[src/rtl/gpio_in_debounce.sv]
// Board input conditioning ahead of CoreGPIO: two-flop synchroniser followed by
// an independent counter-qualified debouncer per channel, with rise/fall strobes.
module gpio_in_debounce #(
    parameter int unsigned       IO_NUM          = 4,
    parameter int unsigned       DEBOUNCE_CYCLES = 50000,
    parameter int unsigned       CNT_WIDTH       = 16,
    parameter logic [IO_NUM-1:0] RESET_VAL       = '0
) (
    input  logic              PCLK,
    input  logic              PRESETN,
    input  logic [IO_NUM-1:0] BTN_RAW,
    output logic [IO_NUM-1:0] GPIO_IN,
    output logic [IO_NUM-1:0] RISE,
    output logic [IO_NUM-1:0] FALL,
    output logic [IO_NUM-1:0] BUSY
);

    typedef enum logic {
        STABLE  = 1'b0,
        QUALIFY = 1'b1
    } state_t;

    localparam logic [CNT_WIDTH-1:0] CNT_LAST  = CNT_WIDTH'(DEBOUNCE_CYCLES - 1);
    localparam logic [CNT_WIDTH-1:0] CNT_ONE   = CNT_WIDTH'(1);
    localparam bit                   IMMEDIATE = (DEBOUNCE_CYCLES == 1);

    logic [IO_NUM-1:0]    sync1;
    logic [IO_NUM-1:0]    sync2;
    logic [IO_NUM-1:0]    mis;
    state_t               state [IO_NUM];
    logic [CNT_WIDTH-1:0] cnt   [IO_NUM];

    always_ff @(posedge PCLK or negedge PRESETN) begin
        if (!PRESETN) begin
            sync1 <= RESET_VAL;
            sync2 <= RESET_VAL;
        end else begin
            sync1 <= BTN_RAW;
            sync2 <= sync1;
        end
    end

    always_comb begin
        mis = sync2 ^ GPIO_IN;
    end

    always_ff @(posedge PCLK or negedge PRESETN) begin
        if (!PRESETN) begin
            GPIO_IN <= RESET_VAL;
            RISE    <= '0;
            FALL    <= '0;
            BUSY    <= '0;
            for (int unsigned i = 0; i < IO_NUM; i++) begin
                state[i] <= STABLE;
                cnt[i]   <= '0;
            end
        end else begin
            // Strobes default low; a toggling channel overrides its own bit below.
            RISE <= '0;
            FALL <= '0;
            for (int unsigned i = 0; i < IO_NUM; i++) begin
                case (state[i])
                    STABLE: begin
                        cnt[i] <= '0;
                        if (mis[i]) begin
                            if (IMMEDIATE) begin
                                GPIO_IN[i] <= ~GPIO_IN[i];
                                RISE[i]    <= ~GPIO_IN[i];
                                FALL[i]    <= GPIO_IN[i];
                            end else begin
                                state[i] <= QUALIFY;
                                BUSY[i]  <= 1'b1;
                                cnt[i]   <= CNT_ONE;
                            end
                        end
                    end
                    QUALIFY: begin
                        if (!mis[i]) begin
                            state[i] <= STABLE;
                            BUSY[i]  <= 1'b0;
                            cnt[i]   <= '0;
                        end else if (cnt[i] == CNT_LAST) begin
                            GPIO_IN[i] <= ~GPIO_IN[i];
                            RISE[i]    <= ~GPIO_IN[i];
                            FALL[i]    <= GPIO_IN[i];
                            state[i]   <= STABLE;
                            BUSY[i]    <= 1'b0;
                            cnt[i]     <= '0;
                        end else begin
                            cnt[i] <= cnt[i] + CNT_ONE;
                        end
                    end
                    default: begin
                        state[i] <= STABLE;
                        BUSY[i]  <= 1'b0;
                        cnt[i]   <= '0;
                    end
                endcase
            end
        end
    end

endmodule
[config.mk]
export PLATFORM = asap7
export DESIGN_NAME = gpio_in_debounce
export DESIGN_NICKNAME = d
export VERILOG_FILES = /design/src/rtl/gpio_in_debounce.sv
export SDC_FILE = /design/constraint.sdc
export NUM_CORES = 1
export LEC_CHECK = 0
export BUFFER_PORTS_ARGS = -buffer_cell BUFx3_ASAP7_75t_R
export CAP_MARGIN = 20
export CELL_PAD_IN_SITES_DETAIL_PLACEMENT = 1
export CELL_PAD_IN_SITES_GLOBAL_PLACEMENT = 2
export CORE_ASPECT_RATIO = 1.1
export CORE_MARGIN = 2
export CORE_UTILIZATION = 44
export CORNER = TC
export CTS_BUF_LIST = BUFx16f_ASAP7_75t_R
export CTS_CLUSTER_SIZE = 28
export DETAILED_ROUTE_END_ITERATION = 6
export PLACE_DENSITY = 0.8
export SYNTH_ARGS = -nofsm -noshare
export SYNTH_HDL_FRONTEND = slang
export SYNTH_SLANG_ARGS = --single-unit
[constraint.sdc]
# times in ps, capacitances in fF
create_clock -name PCLK -period 350 [get_ports PCLK]
set_input_delay 70 -clock PCLK [delete_from_list [all_inputs] [get_ports PCLK]]
set_output_delay 70 -clock PCLK [all_outputs]
set_load 5 [all_outputs]
==> results of run 1 <==
==> registers in the layout, indices dropped and copies added (netlist names) <==
name / flops
BUSY: 4
FALL: 4
GPIO_IN: 4
RISE: 4
cnt: 64
state: 4
sync1: 4
sync2: 4
==> worst reg2reg max path, stage by stage, from the launching register on <==
cell         delay (ps)
DFFASRHQNx1          78
OR4x1                71
OR4x1                52
OA31x2               43
OA211x2              50
==> report_power, final <==
group	switching [mW]	internal, mW	leakage [nW]	total, mW
combinational	0.0330	0.0200	31.1	0.0530
sequential	0.00968	0.198	13.6	0.208
clock	0.119	0.179	4.83	0.298
total	0.162	0.397	49.5	0.559
==> logic make-up after synthesis <==
group                     after synthesis  synth area share [%]
AOI/OAI and AO/OA                      50                  8.78
xor gates and xnor gates               19                  4.74
buffers and inverters                  57                  4.56
DFF                                    92                  54.2
other                                   1                0.0680
and+or+nand+nor                       189                  27.6
==> worst min-delay path by stage <==
stage / depth (start not counted) / endpoint / from
6_report: 1 / sync1[0] / BTN_RAW[0]
5_1_grt: 1 / sync1[0] / BTN_RAW[0]
4_1_cts: 1 / sync1[1] / BTN_RAW[1]
3_5_place_dp: 1 / sync2[3] / sync1[3]
3_3_place_gp: 1 / sync2[2] / sync1[2]
2_1_floorplan: 1 / sync2[0] / sync1[0]
==> metrics by stage <==
stage,setup WS [ps],hold WS [ps],utilization (%),cell area [um^2],std cells
detailed placement,50.4,47.2,50.8,72.2,605
finish,48.4,21.2,53.0,75.4,619
floorplan,70.8,46.6,-,68.3,499
global route,39.3,18.9,53.0,75.4,619
CTS,46.9,19.8,53.0,75.4,619
global placement,54.1,47.6,50.8,72.2,605
==> layout by cell type (no fill, tap or decap), drive strengths merged <==
master / instances
OR2: 6
OR4: 30
INV: 52
XOR2: 15
AO22: 2
NOR2: 6
AOI211: 1
OR3: 26
BUF: 33
NAND2: 30
OAI21: 20
OR5: 8
AND5: 4
AOI21: 1
AND2: 17
OA21: 11
AND3: 52
AND4: 5
XNOR2: 4
AO21: 9
DFFASRHQN: 92
OA31: 1
NAND3: 1
OA211: 5
NOR3: 4
TIEHI: 92
==> layout make-up <==
class	instances	area share, %
tie cells	92	5.34
repair buffers	24	2.86
clock buffers	9	3.83
clock inverters	5	0.367
well taps	92	3.56
multi-input cells	258	35.1
flip-flops and latches	92	46.2
inverters	47	2.73
==> routing by layer <==
metal | track usage [%] | routed length [um]
M2 | 11.7 | 445
M7 | 0 | 0
M6 | 0 | 0
M5 | 1.43 | 21
M4 | 1.97 | 62
M3 | 10.5 | 566
==> impl_results.md, run 1 <==
* Status: completed
* Crit-path slowest cell: DFFASRHQNx1
* Area of the multi-input gates at 26.4 um^2
* Initial DRC Count at 87
* Register bit total from synthesis at 92
* I/O pin count at 22
* Avg WL per Cell at 1.77 um
* Worst Hold Class: input port to flop
* Cts hold-fix bufs at 0
* DRC Markers at 0
* Largest net degree at the start of global routing at 93
* Yosys top cell by area: DFFASRHQNx1
* RR Endpoint: cnt[14]
* Main synth FF type: DFFASRHQNx1
* Num CTS Buffers at 9
* Worst slew pin tran at 158 ps
* Synth top cells by count: 92 x DFFASRHQNx1, 52 x AND3x1, 47 x INVx1, 30 x NAND2x1, 30 x OR4x1
* Library cells used by synthesis at 29
* Detailed Place HPWL at 781 um
* Mapped Cells at 408
* Final min period at 302 ps
* Die ar. at 259 um^2
* Final setup fails at 0
* Tot Pwr at 559 uW
* Core footprint at 142 um^2
* Vias per inst at 6.47
* CTS max path bufs at 2
* Worst r2r src: cnt[0]
* Total number of yosys warnings at 1
* First-pass DRT Iterations at 2
* Area share of the largest cell type after synthesis at 54.2%
* Sequential cell area at 34.9 um^2
* Routed vias at 4002
* Root buf cell: BUFx16f
* Die W at 15.5 um
* Instance count on the critical path at 4
* Row count at 46
* CP cell instances: OR4x1, OR4x1, OA31x2, OA211x2
* Gr ovfl total at 0
* Setup TNS at 0 ps
* FILL cells at 951
* Crit path required time at 391 ps
* CP Class: flop to flop
* Worst-path clk slew at 11 ps
* Fmax at 3320 MHz
* Slew HR at 50.6%
* FF-to-FF path depth at 4
* Post-DRT Antenna Nets at 0
* Post-CTS resize count at 0
* RSZ-0062 raised after global routing: no
* Post-CTS setup buffers at 0
* Most frequent cell after synthesis: DFFASRHQNx1
* Synthesis-to-finish area growth at 17.3%
* Crit. Startpoint: cnt[0]
* CP Max Fanout at 14
* Fin nets at 530
* Static Leak at 49.5 nW
* Mapped Avg Cell Area at 0.158 um^2
* R2R setup slack at 48 ps
* Most frequent CP cell: OR4x1
* Port bufs at 21
* Pwr Density at 7410 mW/mm^2
* Starting Density at 45.2%
* Share of post-route cells with drive strength above 1 at 18.8%
* Max-cap violations at 0
* Clk_skew at 3.95 ps
* GRT Util Overall at 5.26%
* Arr. time, crit path at 343 ps
* Max Slew Vio Count at 0
* Worst VDD drop at 2.72 mV
* Clock sinks at 92
* N_diodes at 0
* Routability cong. at 0.508
* Worst Setup Start Kind: flop
* Final worst-path cycle share at 86.2%
* Routed WL at 1100 um
* H-tree levels at 3
* End point of the critical path: cnt[14]
* Most area-consuming cells after synthesis: DFFASRHQNx1 54%, AND3x1 7.1%, OR4x1 4.8%
* CTS tree: done
* CP delay by family, top: simple AND/OR/NAND/NOR gates
* Asr flop ratio synth at 100%
* Die H at 16.7 um
* Number of global-route vias before repair at 3840
* Mapped Area at 64.3 um^2
* Worst-Skew Late Latency at 49 ps
* Crit path capture type: flop
* Largest stage delay, worst path at 78 ps
* First-pass GRT wire length at 1830 um
* Sequential share of the synthesized area at 54.2%
* Hold Violations, Final at 0
* CP bufs+invs at 0
Power figures use the tool's default switching activity.
==> run 2: changes to the inputs <==
==> constraint.sdc (replaced) <==
# times in ps, capacitances in fF
create_clock -name PCLK -period 290 [get_ports PCLK]
set_input_delay 58 -clock PCLK [delete_from_list [all_inputs] [get_ports PCLK]]
set_output_delay 58 -clock PCLK [all_outputs]
set_load 5 [all_outputs]
==> impl_results.md, run 2 (synthesized netlist as in run 1, its figures left out) <==
* Pwr Density at 8880 mW/mm^2
* CP Max Fanout at 8
* Fmax at 3530 MHz
* Post-CTS resize count at 0
* Most frequent CP cell: OR4x1
* Gr ovfl total at 0
* Die ar. at 259 um^2
* Largest register FFs at 64
* Routed WL at 1160 um
* Num CTS Buffers at 9
* Commonest non-fill, non-tap cells in the layout: 92 x DFFASRHQNx1, 92 x TIEHIx1, 52 x AND3x1
* Clock sinks at 92
* Placed Cells at 625
* Crit-path slowest cell: DFFASRHQNx1
* Worst VDD drop at 3.88 mV
* M4 wire length at 51 um
* Cts hold-fix bufs at 0
* Core footprint at 142 um^2
* H-tree levels at 3
* CTS tree: done
* Fin nets at 550
* First-pass DRT Iterations at 3
* Slew HR at 70.2%
* Clk_skew at 5.34 ps
* Sw frac at 29.3%
* Top reg by flops: cnt
* Avg WL per Cell at 1.81 um
* Arr. time, crit path at 312 ps
* RSZ-0062 raised after global routing: no
* Final worst-path cycle share at 97.6%
* Detailed Place HPWL at 851 um
* Worst slew pin tran at 95.5 ps
* Die H at 16.7 um
* Synthesis-to-finish area growth at 20.3%
* N_diodes at 0
* Post-DRT Antenna Nets at 0
* Row count at 46
* Worst-Skew Late Latency at 50 ps
* Root buf cell: BUFx16f
* Worst Hold Class: input port to flop
* Seq pwr share at 36.0%
* Top sig layer: M5
* Core Util, Final at 54.4%
* Status: completed
* Final min period at 283 ps
* M3 wire length at 616 um
* Worst Setup Start Kind: flop
* WL M2 at 465 um
* Number of global-route vias before repair at 3997
* Die W at 15.5 um
* Crit path required time at 319 ps
* Crit path capture type: flop
* CP Class: flop to flop
* Post-route insts no fill at 640
* Clock network fraction of total power at 53.5%
* CP cell instances: OR4x1, BUFx3, OR4x1, XOR2x2, AND2x2
* Largest stage delay, worst path at 79 ps
* Combinational share of power at 10.6%
* Initial DRC Count at 98
* Setup TNS at 0 ps
* Cell-internal power at 486 uW
* GRT Util Overall at 5.53%
* Routability cong. at 0.510
* First-pass GRT wire length at 1930 um
* Largest net degree at the start of global routing at 67
* Vias per inst at 6.50
* Tot Pwr at 687 uW
* Routed vias at 4162
* I/O pin count at 22
* CTS max path bufs at 2
* Final setup fails at 0
* Starting Density at 45.2%
* Static Leak at 53.4 nW
* Port bufs at 21
* Post-CTS setup buffers at 0
* Sw Pwr at 201 uW
* Worst-path clk slew at 13 ps
* DRC Markers at 0
* Hold Violations, Final at 0
* Max Slew Vio Count at 0
* Max-cap violations at 0
* Share of post-route cells with drive strength above 1 at 21.9%
-- run 2: layout make-up --
cell class / instances / area, um^2
inverter: 47 / 2.06
clock inverter: 6 / 0.394
fill: 967 / 64.9
clock buffer: 9 / 2.89
timing repair buffer: 44 / 3.97
sequential: 92 / 34.9
multi-input combinational: 258 / 26.4
tie: 92 / 4.02
tap: 92 / 2.68
-- run 2: worst max-delay path: cells and delay by family, from the launching register on --
family	cells	cell delay (ps)
buffers and inverters	1	28
xor gates and xnor gates	1	38
and+or+nand+nor	3	116
DFF	1	79
-- run 2: per-stage QoR --
step | hold WS (ps) | setup slack [ps] | instance area [um^2]
after global placement | 46.8 | 13.7 | 74.1
final | 8.71 | 7.06 | 77.3
after floorplan | 36.8 | 10.8 | 68.3
after CTS | 8.23 | 7.39 | 77.3
after global routing | 7.09 | 1.72 | 77.3
after detailed placement | 47.9 | 8.62 | 74.1
-- run 2: metal layers --
layer | GRT usage (%) | up-vias
M1 | - | 1596
M2 | 11.9 | 2440
M3 | 11.7 | 105
M4 | 1.51 | 21
M5 | 1.73 | 0
M6 | 0 | 0
M7 | 0 | -
-- run 2: power by group through the flow --
stage	sequential [mW]	clock, mW	combinational (mW)
2_1_floorplan	0.253	0	0.0490
4_1_cts	0.247	0.372	0.0728
6_report	0.247	0.367	0.0725
3_5_place_dp	0.252	0	0.0725
5_1_grt	0.248	0.384	0.0768
3_3_place_gp	0.251	0	0.0718
-- run 2: path summary, 6_finish.rpt --
kind,from,endpoint,slack (ps),cells past startpoint
worst max-delay path,cnt[0],cnt[9],7,5
worst min-delay path,BTN_RAW[0],sync1[0],9,1
worst max register to register,cnt[0],cnt[9],7,5
worst min register to register,sync1[3],sync2[3],45,1
max in group asynchronous,PRESETN,cnt[31],176,2
min in group asynchronous,PRESETN,cnt[38],16,1
==> run 3: changes to the inputs <==
--- a/config.mk
+++ b/config.mk
@@ -17,6 +17,7 @@
 export CTS_CLUSTER_SIZE = 28
 export DETAILED_ROUTE_END_ITERATION = 6
 export PLACE_DENSITY = 0.8
+export RECOVER_POWER = 100
 export SYNTH_ARGS = -nofsm -noshare
 export SYNTH_HDL_FRONTEND = slang
 export SYNTH_SLANG_ARGS = --single-unit
==> impl_results.md, run 3 (synthesized netlist as in run 1, its figures left out) <==
* Initial DRC Count at 107
* Commonest non-fill, non-tap cells in the layout: 92 x DFFASRHQNx1, 92 x TIEHIx1, 52 x AND3x1
* RSZ-0062 raised after global routing: no
* Root buf cell: BUFx16f
* Final worst-path cycle share at 97.6%
* Detailed Place HPWL at 851 um
* Core footprint at 142 um^2
* Clk_skew at 5.36 ps
* FF-to-FF path depth at 5
* Clock sinks at 92
* Routed vias at 4137
* Synthesis-to-finish area growth at 19.5%
* Post-route insts no fill at 640
* Crit path required time at 319 ps
* N_diodes at 0
* Max Slew Vio Count at 0
* Port bufs at 21
* Worst VDD drop at 3.88 mV
* H-tree levels at 3
* CP Max Fanout at 8
* GRT Util Overall at 5.53%
* DRC Markers at 0
* CTS max path bufs at 2
* Hold Path Stages at 1
* Cts hold-fix bufs at 0
* Gr ovfl total at 0
* Static Leak at 51.8 nW
* CTS tree: done
* Largest register FFs at 64
* Arr. time, crit path at 312 ps
* CP Class: flop to flop
* Placed Cells at 625
* Worst-Skew Late Latency at 50 ps
* Number of global-route vias before repair at 3997
* Worst-path clk slew at 13 ps
* Post-DRT Antenna Nets at 0
* Top reg by flops: cnt
* Starting Density at 45.2%
* Die W at 15.5 um
* I/O pin count at 22
* Hold Violations, Final at 0
* Row count at 46
* Fmax at 3530 MHz
* Final min period at 283 ps
* Vias per inst at 6.46
* First-pass DRT Iterations at 3
* Routed WL at 1160 um
* Max-cap violations at 0
* Die ar. at 259 um^2
* Share of post-route cells with drive strength above 1 at 21.9%
* Num CTS Buffers at 9
* First-pass GRT wire length at 1930 um
* Core Util, Final at 54.0%
* Worst Hold Class: input port to flop
* Largest net degree at the start of global routing at 67
* Slew HR at 8.40%
* Status: completed
* R2R setup slack at 7 ps
* Worst Setup Start Kind: flop
* Worst slew pin tran at 293 ps
* Die H at 16.7 um
* Hold slack at 10.6 ps
* Post-CTS resize count at 0
* Crit path capture type: flop
* Setup TNS at 0 ps
* Post-CTS setup buffers at 0
* Routability cong. at 0.510
* Pwr Density at 8900 mW/mm^2
* Fin nets at 550
* Final setup fails at 0
* Avg WL per Cell at 1.80 um
run 3: worst max-delay path: stages, from the launching register on:
cell and delay (ps):
DFFASRHQNx1 79, OR4x1 49, BUFx3 28, OR4x1 49, XOR2x2 38, AND2x2 19
run 3: metrics by stage:
stage / setup slack (ps) / instance area (um^2) / power (mW)
6_report: 7.00 / 76.8 / 0.683
4_1_cts: 7.39 / 77.3 / 0.692
2_1_floorplan: 10.8 / 68.3 / 0.302
3_5_place_dp: 8.62 / 74.1 / 0.324
5_1_grt: 1.72 / 76.8 / 0.705
3_3_place_gp: 13.7 / 74.1 / 0.323
run 3: where the power goes:
group	switching [mW]	internal, mW
sequential	0.00830	0.239
combinational	0.0444	0.0250
clock	0.148	0.219
run 3: final cells by class:
| class | count | area [um^2] |
|---|---|---|
| clock inverter | 6 | 0.394 |
| timing repair buffer | 44 | 3.44 |
| tie | 92 | 4.02 |
| fill | 971 | 65.4 |
| multi-input combinational | 258 | 26.4 |
| clock buffer | 9 | 2.89 |
| sequential | 92 | 34.9 |
| inverter | 47 | 2.06 |
| tap | 92 | 2.68 |
run 3: metal layers:
| layer | global-route usage, % | routed length, um |
|---|---|---|
| M7 | 0 | 0 |
| M6 | 0 | 0 |
| M5 | 1.73 | 23 |
| M4 | 1.51 | 52 |
| M3 | 11.7 | 615 |
| M2 | 11.9 | 464 |
run 3: worst paths after layout:
kind	start	endpoint
worst max-delay path	cnt[0]	cnt[9]
worst min-delay path	BTN_RAW[0]	sync1[0]
worst max register to register	cnt[0]	cnt[9]
worst min register to register	sync1[3]	sync2[3]
max in group asynchronous	PRESETN	cnt[31]
min in group asynchronous	PRESETN	cnt[38]
